File: src/rtl/seq_gen_prog.sv
// seq_gen_prog: programmable serial bit-pattern generator, LSB first, repeat or one-shot.
// Define SEQ_GEN_PROG_CNT_EN to add the 8-bit pass_cnt output.
module seq_gen_prog #(
  parameter int MAX_LEN = 16,
  localparam int PTR_W = $clog2(MAX_LEN)
) (
  input  logic               clk,
  input  logic               rst,
  input  logic               load,
  input  logic [MAX_LEN-1:0] pattern,
  input  logic [PTR_W-1:0]   length,
  input  logic               mode,
  input  logic               start,
  input  logic               stop,
  input  logic               en,
`ifdef SEQ_GEN_PROG_CNT_EN
  output logic [7:0]         pass_cnt,
`endif
  output logic               out,
  output logic               valid,
  output logic               done,
  output logic               busy
);
  typedef enum logic {IDLE, RUN} state_t;
  localparam logic [PTR_W-1:0] LAST_MAX = PTR_W'(MAX_LEN - 1);
  state_t state, state_nx;
  logic [PTR_W-1:0] idx, idx_nx, len_q, len_nx, last;
  logic [MAX_LEN-1:0] pat_q, pat_nx;
  logic mode_q, mode_nx, out_nx, valid_nx, done_nx, go, wrap;
  // lengths beyond the pattern width only occur for non-power-of-2 MAX_LEN
  assign last = len_q > LAST_MAX ? LAST_MAX : len_q;
  assign go = state == IDLE && start && !stop;
  assign wrap = idx == last;
  assign busy = state == RUN;
  always_comb begin
    state_nx = state;
    idx_nx = idx;
    pat_nx = pat_q;
    len_nx = len_q;
    mode_nx = mode_q;
    out_nx = out;
    valid_nx = 1'b0;
    done_nx = 1'b0;
    if (state == IDLE) begin
      pat_nx = load ? pattern : pat_q;
      len_nx = load ? length : len_q;
      state_nx = go ? RUN : IDLE;
      idx_nx = '0;
      mode_nx = go ? mode : mode_q;
    end else if (stop) begin
      state_nx = IDLE;
      idx_nx = '0;
    end else if (en) begin
      out_nx = pat_q[idx];
      valid_nx = 1'b1;
      done_nx = wrap;
      idx_nx = wrap ? '0 : idx + 1'b1;
      state_nx = wrap && mode_q ? IDLE : RUN;
    end
  end
  always_ff @(posedge clk or negedge rst) begin
    if (!rst) begin
      state <= IDLE;
      idx <= '0;
      pat_q <= '0;
      len_q <= '0;
      mode_q <= 1'b0;
      out <= 1'b0;
      valid <= 1'b0;
      done <= 1'b0;
    end else begin
      state <= state_nx;
      idx <= idx_nx;
      pat_q <= pat_nx;
      len_q <= len_nx;
      mode_q <= mode_nx;
      out <= out_nx;
      valid <= valid_nx;
      done <= done_nx;
    end
  end
`ifdef SEQ_GEN_PROG_CNT_EN
  always_ff @(posedge clk or negedge rst) begin
    if (!rst) pass_cnt <= '0;
    else pass_cnt <= go ? 8'd0 : done_nx ? pass_cnt + 8'd1 : pass_cnt;
  end
`endif
endmodule

File: config.mk
export PLATFORM = asap7
export DESIGN_NAME = seq_gen_prog
export DESIGN_NICKNAME = d
export VERILOG_FILES = /design/src/rtl/seq_gen_prog.sv
export SDC_FILE = /design/constraint.sdc
export NUM_CORES = 1
export LEC_CHECK = 0
export BUFFER_PORTS_ARGS = -buffer_cell BUFx2_ASAP7_75t_R
export CAP_MARGIN = 20
export CORE_MARGIN = 1
export CORE_UTILIZATION = 30
export CORNER = TC
export DETAILED_ROUTE_END_ITERATION = 10
export GPL_TIMING_DRIVEN = 0
export REMOVE_ABC_BUFFERS = 1
export SKIP_LAST_GASP = 1
export SYNTH_ARGS = -nofsm -noshare
export SYNTH_HDL_FRONTEND = slang
export SYNTH_SLANG_ARGS = --single-unit
File: constraint.sdc
# times in ps, capacitances in fF
create_clock -name clk -period 270 [get_ports clk]
set_input_delay 27 -clock clk [delete_from_list [all_inputs] [get_ports clk]]
set_output_delay 27 -clock clk [all_outputs]
set_load 2 [all_outputs]
=== After elaboration in Yosys (flattened, before gate mapping) ===
Cells that the tools add are included.
W data, S select, Z words.

* Register bits: 29
* Input port bits: 27
* Word-level logic and storage cells: 38

* Add/sub/neg operators: 1
* $lt $le $gt $ge: 1
* Equal/unequal tests: 2
* Mux-type cells: 17
* Bitwise gates (word level): 2
* Reduce and logical (&&, ||, !) cells: 7

{| class="wikitable"
|+ Operator list
! cell !! number
|-
| $mux W4 || 4
|-
| $mux W1 || 12
|-
| $lt A4 B5 Y1 const B || 1
|-
| $add A4 B1 Y4 const B || 1
|-
| $bmux W1 S4 || 1
|-
| $eq A4 B4 Y1 || 1
|-
| $reduce_and A2 Y1 || 2
|-
| $logic_and A1 B1 Y1 || 3
|-
| $ne A3 B3 Y1 const B || 1
|-
| $reduce_and A3 Y1 || 1
|-
| $not A1 Y1 || 2
|-
| $logic_not A1 Y1 || 1
|}

=== Longest topological paths before layout ===
Gate-level depths: netlist of the first run.

* Depth in word-level cells: 6
* Mapped depth: 6
* Mapped depth without buffers: 5

=== Least setup slack after synthesis of the first run ===
OpenSTA, ideal clock, no wires.

* Path type: register to register
* From: reg idx[0]
* To: reg out
* Data arrival time: 217.4 ps
* Required time: 261.3 ps
* Slack: 44.0 ps
* Cell stages (with the launch flop): 7
* Buffers on the path: 2
* Clock period less this slack: 226.0 ps
* Path through: DFFASRHQNx1 > BUFx12f > BUFx12f > OA211x2 > OR3x1 > AND4x1 > OR3x2

* Word-level cells in the longest chain between the ends: 2

{| class="wikitable"
|+ RTL lines
! item !! line !! source
|-
| start: declaration || 27 || <nowiki>logic [PTR_W-1:0] idx, idx_nx, len_q, len_nx, last;</nowiki>
|-
| start signal: assignment || 73 || <nowiki>idx <= idx_nx;</nowiki>
|-
| $bmux W1 S4 || 54 || <nowiki>out_nx = pat_q[idx];</nowiki>
|-
| $mux W1 (not written as such) || 54 ||
|-
| end signal: assignment || 77 || <nowiki>out <= out_nx;</nowiki>
|-
| end: declaration || 19 || <nowiki>output logic out,</nowiki>
|}

No other way between the ends. The select of a mux whose other input is x is not followed.
A chain may end at the register's enable or synchronous reset.

=== Worst setup path after layout of the first run ===
* From: reg idx[1]
* To: reg idx[3]

* Word-level cells in the longest chain between the ends: 5
* Elaborated cells between the ends (all ways): 6
* Classes of those cells: 1 x add/sub; 1 x eq/ne; 4 x mux

{| class="wikitable"
|+ RTL lines
! item !! line !! source
|-
| $add A4 B1 Y4 or $eq A4 B4 Y1 (tied branches) || 57, 33 ||
|-
| $mux W4 (*) || 57 || <nowiki>idx_nx = wrap ? '0 : idx + 1'b1;</nowiki>
|-
| $mux W4 (*) || 53 || <nowiki>end else if (en) begin</nowiki>
|-
| $mux W4 (*) || 50 || <nowiki>end else if (stop) begin</nowiki>
|-
| $mux W4 (*) || 44 || <nowiki>if (state == IDLE) begin</nowiki>
|}

Mark *: on every way between the ends. The rest lies on a longest branch, timed or not. The select of a mux whose other input is x is not followed.

==> results of run 1 <==
## stage by stage
step	setup WS, ps	total power, mW
after CTS	7.75	0.480
after global placement	-20.6	0.366
after global routing	12.2	0.499
final	23.2	0.481
after floorplan	3.63	0.336
after detailed placement	-23.8	0.367
## per-layer routing
| metal | wire length (µm) | vias to the layer above | track usage (%) |
|---|---|---|---|
| M6 | 0 | 0 | 0 |
| M7 | 0 | - | 0 |
| M3 | 165 | 56 | 8.21 |
| M5 | 17 | 0 | 1.71 |
| M2 | 161 | 804 | 10.0 |
| M1 | - | 616 | - |
| M4 | 28 | 19 | 2.30 |
## Yosys cell counts (3+ instances only)
cell type,n
AND2x2,5
AND3x1,11
AND4x1,3
AO21x1,21
BUFx2,4
BUFx3,3
DFFASRHQNx1,29
INVx1,15
NAND2x1,13
NOR2x1,14
OA211x2,3
OA21x2,7
OR3x1,6
XNOR2x2,6
## cell families (layout without fill, tap and decap cells)
logic type,Yosys count,after routing,synth area share [%]
DFF,29,29,49.8
AOI/OAI and AO/OA,35,35,15.4
other,1,29,0.198
buffers and inverters,25,76,8.18
xor gates and xnor gates,6,6,4.36
and+or+nand+nor,55,55,22.0
## registers in the layout, indices dropped and copies added (netlist names)
signal and count:
pat_q 16, idx 4, last 4, busy 1, done 1, mode_q 1
out 1, valid 1
## layout by cell type, fill, tap and decap left out
master / count
OAI21x1: 2
BUFx10: 1
BUFx2: 51
AND4x1: 3
INVx3: 1
AOI211x1: 1
OR3x2: 1
XNOR2x2: 6
OR2x2: 2
NOR2x1: 14
AO21x1: 21
OA211x2: 3
BUFx6f: 3
AND2x2: 5
TIEHIx1: 29
BUFx8: 2
AND3x1: 11
INVx1: 15
BUFx3: 3
AO21x2: 1
OR3x1: 6
NAND2x1: 13
OA21x2: 7
DFFASRHQNx1: 29
## final timing paths
kind | to | slack (ps) | cells after the start
worst max-delay path | idx[3] | 23 | 4
worst min-delay path | valid | 5 | 2
worst max register to register | idx[3] | 23 | 4
worst min register to register | pat_q[5] | 69 | 2
max in group asynchronous | pat_q[10] | 231 | 2
min in group asynchronous | last[2] | 10 | 2
## layout make-up
class	instances	area share, %
repair buffers	52	14.0
clock buffers	8	3.17
flip-flops and latches	29	37.9
multi-input cells	96	31.9
inverters	16	2.51
tie cells	29	4.37
well taps	62	6.23
## power by group
group          internal, mW  switching (mW)
Combinational         0.104          0.0845
Clock                0.0588          0.0419
Sequential            0.164          0.0277
## timing repair
item | 4_1_cts | 5_1_grt
setup buffers | 4 | 2
hold buffers | 16 | 0
hold endpoints to repair | 44 | 0
endpoints found under the setup margin | 6 | 1
==> metrics, run 1 <==
status finished, final reports clean; I/O pin cnt 31; Final Hold Slack between 4 and 5 ps; proportion of layout cells with a drive suffix above 1 between 30% and 40%; library cells used by synthesis 22; CTS root buf BUFx2; Worst slew margin roughly three fifths; ys async rst share 100%; worst vdd ir 2820 µV; top_reg_cell synth DFFASRHQNx1; top fanout value on the critical path 9; crit path launch type flop; final hold violation count 0; diodes inserted 0; Synth top area share 49.8%; Hold WC Path Type in2reg; core area slightly above 70 µm²; Worst Setup SP idx[1]; vias per inst 5.12; total CTS buffers 5; post-cts resize count 0; Detailed Route WL roughly 370 µm; H-tree depth 2; fill count between 300 and 400; sum of buffers and inverters on the critical path 0; Pre-antenna DRT Iters 3; Req. time, crit path ~310 ps; Layout area overhead 31.4%; crit path DAT 292 ps; worst-path cell chain XNOR2x2, AND4x1, AOI211x1, AND2x2; synth top area cells DFFASRHQNx1, AO21x1, NOR2x1, NAND2x1, AND3x1; DRC 0; Synth Register Bits 29; Netlist Area Pre-Place ~22 µm²; CTS sink cnt 29; Max clock buf depth 2; Setup crit end kind flop; slowest stage cell on the critical path DFFASRHQNx1; post-synth top area cell DFFASRHQNx1; antenna viol nets, final 0; HPWL Detailed approximately 280 µm; fin util about two fifths; Final TNS setup 0 ps; first-pass GRT wire length between 600 and 700 µm; WS Path Type reg2reg; initial core utilization slightly above 30%; crit-path leading delay family flip-flops; vias in the first global route ~1500; GRT overflow 0; design area ~29 µm²; CTS tree built; placed cell area around 26 µm²; Slew @ Worst Pin 125 ps; placed cell count 262; die width approximately 11 µm; FF-to-FF Start idx[1]; RSZ-0062 raised after global routing no; Skew-Pair Late Insertion Delay ~49 ps; num rows 31; power density over the cells about 17000 nW/µm²; Hold Startpoint en; global-route usage over all layers under 10%; sequential cell area 11.0 µm²; Fin Clk Skew 4.24 ps; Clock transition at path regs between 20 and 30 ps; vias ~1500; sequential area share after synthesis 49.8%; Syn. warnings 1; Period Utilization, post-route between 90% and 100%; Initial DRC Count 16; min Tclk post-route 247 ps; final number of max-transition violations 0; largest net degree at the start of global routing 30; max cap viols 0; slowest stage delay, CP around 94 ps; multi-input logic area between 9 and 10 µm²; Fmax 4050 MHz; Pleak between 15 and 20 nW; WL/cell ~1.3 µm; DIE AREA around 110 µm²; Post-Synthesis Cells around 150; nets@finish ~260; syn_area_per_cell ~0.15 µm²; chip height 10.6 µm; buffers added on ports 30; Finish-stage setup viols 0; GPL Wtd Cong 0.531; fin cells 292
Note: power is estimated with default switching activity, not from simulation.
==> run 2, diff against run 1 <==
--- a/config.mk
+++ b/config.mk
@@ -11,7 +11,7 @@
 export CORE_UTILIZATION = 30
 export CORNER = TC
 export DETAILED_ROUTE_END_ITERATION = 10
-export GPL_TIMING_DRIVEN = 0
+export GPL_TIMING_DRIVEN = 1
 export REMOVE_ABC_BUFFERS = 1
 export SKIP_LAST_GASP = 1
 export SYNTH_ARGS = -nofsm -noshare
==> metrics, run 2 (synthesis results as in run 1) <==
num rows 31 (unchanged); vias in the first global route 1408 (-5.8%); slowest stage delay, CP 92 ps (-2 ps); M2 GRT Util 10.3% (+0.33 points); commonest non-fill, non-tap cell in the layout BUFx2; I/O pin cnt 31 (unchanged); Hold-fix buffers, CTS 16 (unchanged); power density over the cells 15600 nW/µm² (-5.7%); Period Utilization, post-route 88.7% (-2.7 points); max FFs per register 16 (unchanged); CTS root buf BUFx2; Hold WC Path Type in2reg; Req. time, crit path 316 ps (about the same); GPL Wtd Cong 0.522 (-1.8%); Reg with most FFs pat_q; crit path launch type flop; CTS sink cnt 29 (unchanged); Clock power frac 16.0% (-4.9 points); Most Used Layer, Global Route M2; fill count 406 (+3.0%); worst vdd ir 2400 µV (-15%); nets@finish 253 (-1.2%); DRC 0 (unchanged); WS Path Type reg2reg; Setup Fix Bufs, Post-CTS 0 (-4); Worst slew margin 59.7% (-1.3 points); RSZ-0062 raised after global routing no; Layout area overhead 28.1%; final hold violation count 0 (unchanged); Setup WS post-layout 30.5 ps (+7.30 ps); Setup crit end kind flop; Fin Clk Skew 4.35 ps (+0.112 ps); Finish-stage setup viols 0 (unchanged); Int Power 291 µW (-11%); buffers added on ports 30 (unchanged); worst-path cell chain XNOR2x2, AND4x1, AOI211x1, AND2x2; fin util 39.6% (-1.0 points); Initial DRC Count 38 (+22); HPWL Detailed 294 µm (+4.6%); proportion of layout cells with a drive suffix above 1 36.6% (-0.83 points); Pre-antenna DRT Iters 3 (unchanged); WL/cell 1.32 µm (+3.8%); DIE AREA 112 µm² (unchanged); Clock transition at path regs 28 ps (about the same); total CTS buffers 5 (unchanged); H-tree depth 2 (unchanged); largest net degree at the start of global routing 30 (unchanged); chip height 10.6 µm (unchanged); max cap viols 0 (unchanged); post-cts resize count 0 (unchanged); initial core utilization 30.9% (unchanged); Max clock buf depth 2 (unchanged); M4 Use GR 2.34% (+0.037 points); core area 71.4 µm² (unchanged); Final Hold Slack 6.19 ps (+1.44 ps); slowest stage cell on the critical path DFFASRHQNx1; Detailed Route WL 382 µm (+2.7%); min Tclk post-route 240 ps (-7.30 ps); Global Route M3 Usage 7.60% (-0.62 points); die width 10.6 µm (unchanged); CTS tree built; first-pass GRT wire length 629 µm (-2.5%); switching pwr 152 µW (-1.5%); most frequent cells in the layout BUFx2, DFFASRHQNx1, TIEHIx1, AO21x1, INVx1; final number of max-transition violations 0 (unchanged); part of the power in registers 44.1% (+4.2 points); DP Worst Slack 30.5 ps (+54.3 ps); GRT overflow 0 (unchanged); Final TNS setup 0 ps (unchanged); diodes inserted 0 (unchanged); global-route usage over all layers 4.45% (-0.068 points); Comb power frac 39.9% (+0.7 points); vias per inst 5.12 (about the same); Skew-Pair Late Insertion Delay 50 ps (about the same); vias 1479 (-1.1%); Slew @ Worst Pin 129 ps (+4.23 ps); Pleak 17.6 nW (-7.0%); Fmax 4180 MHz (+3.0%); status finished, final reports clean; crit path DAT 285 ps (-7 ps); top fanout value on the critical path 9 (unchanged); antenna viol nets, final 0 (unchanged); Net Sw Frac 34.3% (+2.3 points); total power 442 µW (-8.1%)
run 2: layout make-up:
class | instances | area [µm²] | share of cell area [%]
Timing Repair Buffer | 49 | 3.67 | 13.0
Tap cell | 62 | 1.81 | 6.39
Clock buffer | 8 | 0.583 | 2.06
Tie cell | 29 | 1.27 | 4.48
Multi-Input combinational cell | 96 | 9.24 | 32.7
Sequential cell | 29 | 11.0 | 38.8
Inverter | 16 | 0.729 | 2.58
run 2: stage by stage:
step,cells,area (µm²)
6_report,289,28.3
5_1_grt,289,28.3
4_1_cts,289,28.3
3_5_place_dp,265,26.6
3_3_place_gp,265,26.6
2_1_floorplan,170,22.2
run 2: worst paths after layout:
kind	from	endpoint	slack [ps]	depth (start not counted)
max	idx[1]	idx[0]	30	4
min	pattern[13]	pat_q[13]	6	3
max reg2reg	idx[1]	idx[0]	30	4
min reg2reg	pat_q[1]	pat_q[1]	70	2
max in group asynchronous	rst	pat_q[1]	228	2
min in group asynchronous	rst	last[1]	9	2
run 2: power by group through the flow:
stage | logic (mW) | registers [mW] | clock network (mW)
5_1_grt | 0.186 | 0.198 | 0.0761
2_1_floorplan | 0.133 | 0.203 | 0
3_5_place_dp | 0.173 | 0.200 | 0
6_report | 0.176 | 0.195 | 0.0709
4_1_cts | 0.178 | 0.196 | 0.0723
3_3_place_gp | 0.173 | 0.199 | 0
run 2: critical path: cells and delay by family (launching register included):
| kind | cells | cell delay (ps) |
|---|---|---|
| flops | 1 | 92 |
| simple gates | 2 | 66 |
| xor+xnor | 1 | 41 |
| compound gates | 1 | 36 |
run 2: layer usage:
layer,up-vias,routed length [µm]
M1,610,-
M2,783,161
M3,63,170
M4,23,34
M5,0,15
M6,0,0
M7,-,0
==> run 3, diff against run 2 <==
==> constraint.sdc (replaced) <==
# times in ps, capacitances in fF
create_clock -name clk -period 260 [get_ports clk]
set_input_delay 26 -clock clk [delete_from_list [all_inputs] [get_ports clk]]
set_output_delay 26 -clock clk [all_outputs]
set_load 2 [all_outputs]
==> metrics, run 3 (synthesis results as in run 1) <==
CTS root buf BUFx2; WL M3 173 µm (+1.8%); Finish-stage setup viols 0 (unchanged); vias 1499 (+1.4%); Net Sw Frac 33.9% (-0.43 points); Int Power 307 µW (+5.7%); Skew-Pair Late Insertion Delay 48 ps (about the same); Pleak 17.9 nW (+1.8%); vias per inst 5.19 (+1.4%); CTS sink cnt 29 (unchanged); Clock power frac 16.7% (+0.7 points); fill count 404 (-0.49%); total power 465 µW (+5.0%); Comb power frac 39.5% (-0.4 points); switching pwr 157 µW (+3.7%); Pre-antenna DRT Iters 2 (-1); H-tree depth 2 (unchanged); fin cells 289 (unchanged); power density over the cells 16400 nW/µm² (+4.6%); Hold WC Path Type in2reg; hold path depth 3 (unchanged); min Tclk post-route 242 ps (+2.22 ps); top fanout value on the critical path 9 (unchanged); WS Path Type reg2reg; crit path launch type flop; wire length on M4 29 µm (-15%); antenna viol nets, final 0 (unchanged); Fin Clk Skew 3.66 ps (-0.691 ps); placed cell count 266 (+0.38%); final number of max-transition violations 0 (unchanged); Hold Startpoint pattern[3]; R2R Setup Slk 18 ps (-12 ps); initial core utilization 30.9% (unchanged); Initial DRC Count 14 (-63%); Min-Delay Endpoint pat_q[3]; Layout area overhead 28.6%; Max clock buf depth 2 (unchanged); chip height 10.6 µm (unchanged); GPL Wtd Cong 0.519 (-0.42%); DP Worst Slack 23.1 ps (-7.42 ps); Reg with most FFs pat_q; Detailed Route WL 386 µm (+1.0%); M2 wire length 164 µm (+1.9%); diodes inserted 0 (unchanged); I/O pin cnt 31 (unchanged); Fmax 4140 MHz (-0.92%); vias in the first global route 1467 (+4.2%); Req. time, crit path 304 ps (-11 ps); R2R depth 4 (unchanged); buffers added on ports 30 (unchanged); global-route usage over all layers 4.54% (+0.084 points); first-pass GRT wire length 640 µm (+1.7%); Clock transition at path regs 26 ps (-2 ps); final hold violation count 0 (unchanged); Slew @ Worst Pin 131 ps (+2.27 ps); Period Utilization, post-route 93.0% (+4.3 points); die width 10.6 µm (unchanged); nets@finish 254 (+0.40%); post-cts resize count 0 (unchanged); largest net degree at the start of global routing 30 (unchanged); max cap viols 0 (unchanged); Worst slew margin 59.0% (-0.71 points); core area 71.4 µm² (unchanged); num rows 31 (unchanged); GRT overflow 0 (unchanged); CTS tree built; status finished, final reports clean; total CTS buffers 5 (unchanged); most frequent cells in the layout BUFx2, DFFASRHQNx1, TIEHIx1, AO21x1, INVx1; DIE AREA 112 µm² (unchanged); R2R Path End busy; FF-to-FF Start idx[1]; fin util 39.8% (+0.16 points); worst vdd ir 2810 µV (+17%); RSZ-0062 raised after global routing no; Setup crit end kind flop; HPWL Detailed 294 µm (unchanged); commonest non-fill, non-tap cell in the layout BUFx2; Setup Fix Bufs, Post-CTS 0 (unchanged); WL/cell 1.34 µm (+1.0%); max FFs per register 16 (unchanged); part of the power in registers 43.8% (-0.3 points); crit path DAT 286 ps (about the same); Final TNS setup 0 ps (unchanged); Setup WS post-layout 18.3 ps (-12.2 ps); DRC 0 (unchanged); proportion of layout cells with a drive suffix above 1 36.6% (unchanged)
-- run 3: cell types whose count changed in the layout (fill, tap and decap cells not counted) --
cell	previous run	this run
BUFx2	54	52
BUFx3	2	3
BUFx8	0	1
-- run 3: worst max-delay path by stage --
stage                start   end  slack (ps)  cells after the start
global route        idx[1]  busy          12                      4
CTS                 idx[1]  busy          19                      4
detailed placement  idx[1]  busy          23                      4
floorplan           idx[0]  busy          -6                      4
global placement    idx[1]  busy          26                      4
finish              idx[1]  busy          18                      4
-- run 3: power groups by stage --
stage | sequential, mW | combinational [mW] | clock (mW)
final | 0.203 | 0.184 | 0.0776
after global routing | 0.207 | 0.194 | 0.0826
after CTS | 0.204 | 0.185 | 0.0792
after detailed placement | 0.208 | 0.179 | 0
after global placement | 0.207 | 0.180 | 0
after floorplan | 0.211 | 0.138 | 0
-- run 3: layout make-up --
cell class              count  area (µm²)  area share, %
clock buffers               7       0.612           2.15
inverters                  16       0.729           2.57
multi-input cells          96        9.24           32.5
flip-flops and latches     29        11.0           38.7
well taps                  62        1.81           6.36
tie cells                  29        1.27           4.46
repair buffers             50        3.76           13.2
-- run 3: what timing repair did --
action / in CTS / in global routing
endpoints found under the setup margin: 0 / 0
hold endpoints to repair: 44 / 0
hold buffers: 16 / 0
-- run 3: through the flow --
step / hold WS [ps] / area, µm²
3_5_place_dp: 50.9 / 26.6
3_3_place_gp: 50.6 / 26.6
5_1_grt: 5.53 / 28.4
2_1_floorplan: 4.84 / 22.2
6_report: 7.69 / 28.4
4_1_cts: 6.90 / 28.4
-- run 3: routing by layer --
layer  vias to the layer above  GRT usage (%)  part of all wire, %
M3                          65           8.02                   45
M5                           0           1.98                  4.7
M1                         611              -                    -
M7                           -              0                    0
M2                         803           10.1                   42
M4                          20           2.30                  7.5
M6                           0              0                    0
-- run 3: worst max-delay path: stages (launching register included) --
cell and delay [ps]:
DFFASRHQNx1 92, XNOR2x2 41, AND4x1 33, AOI211x1 37, AO21x2 35
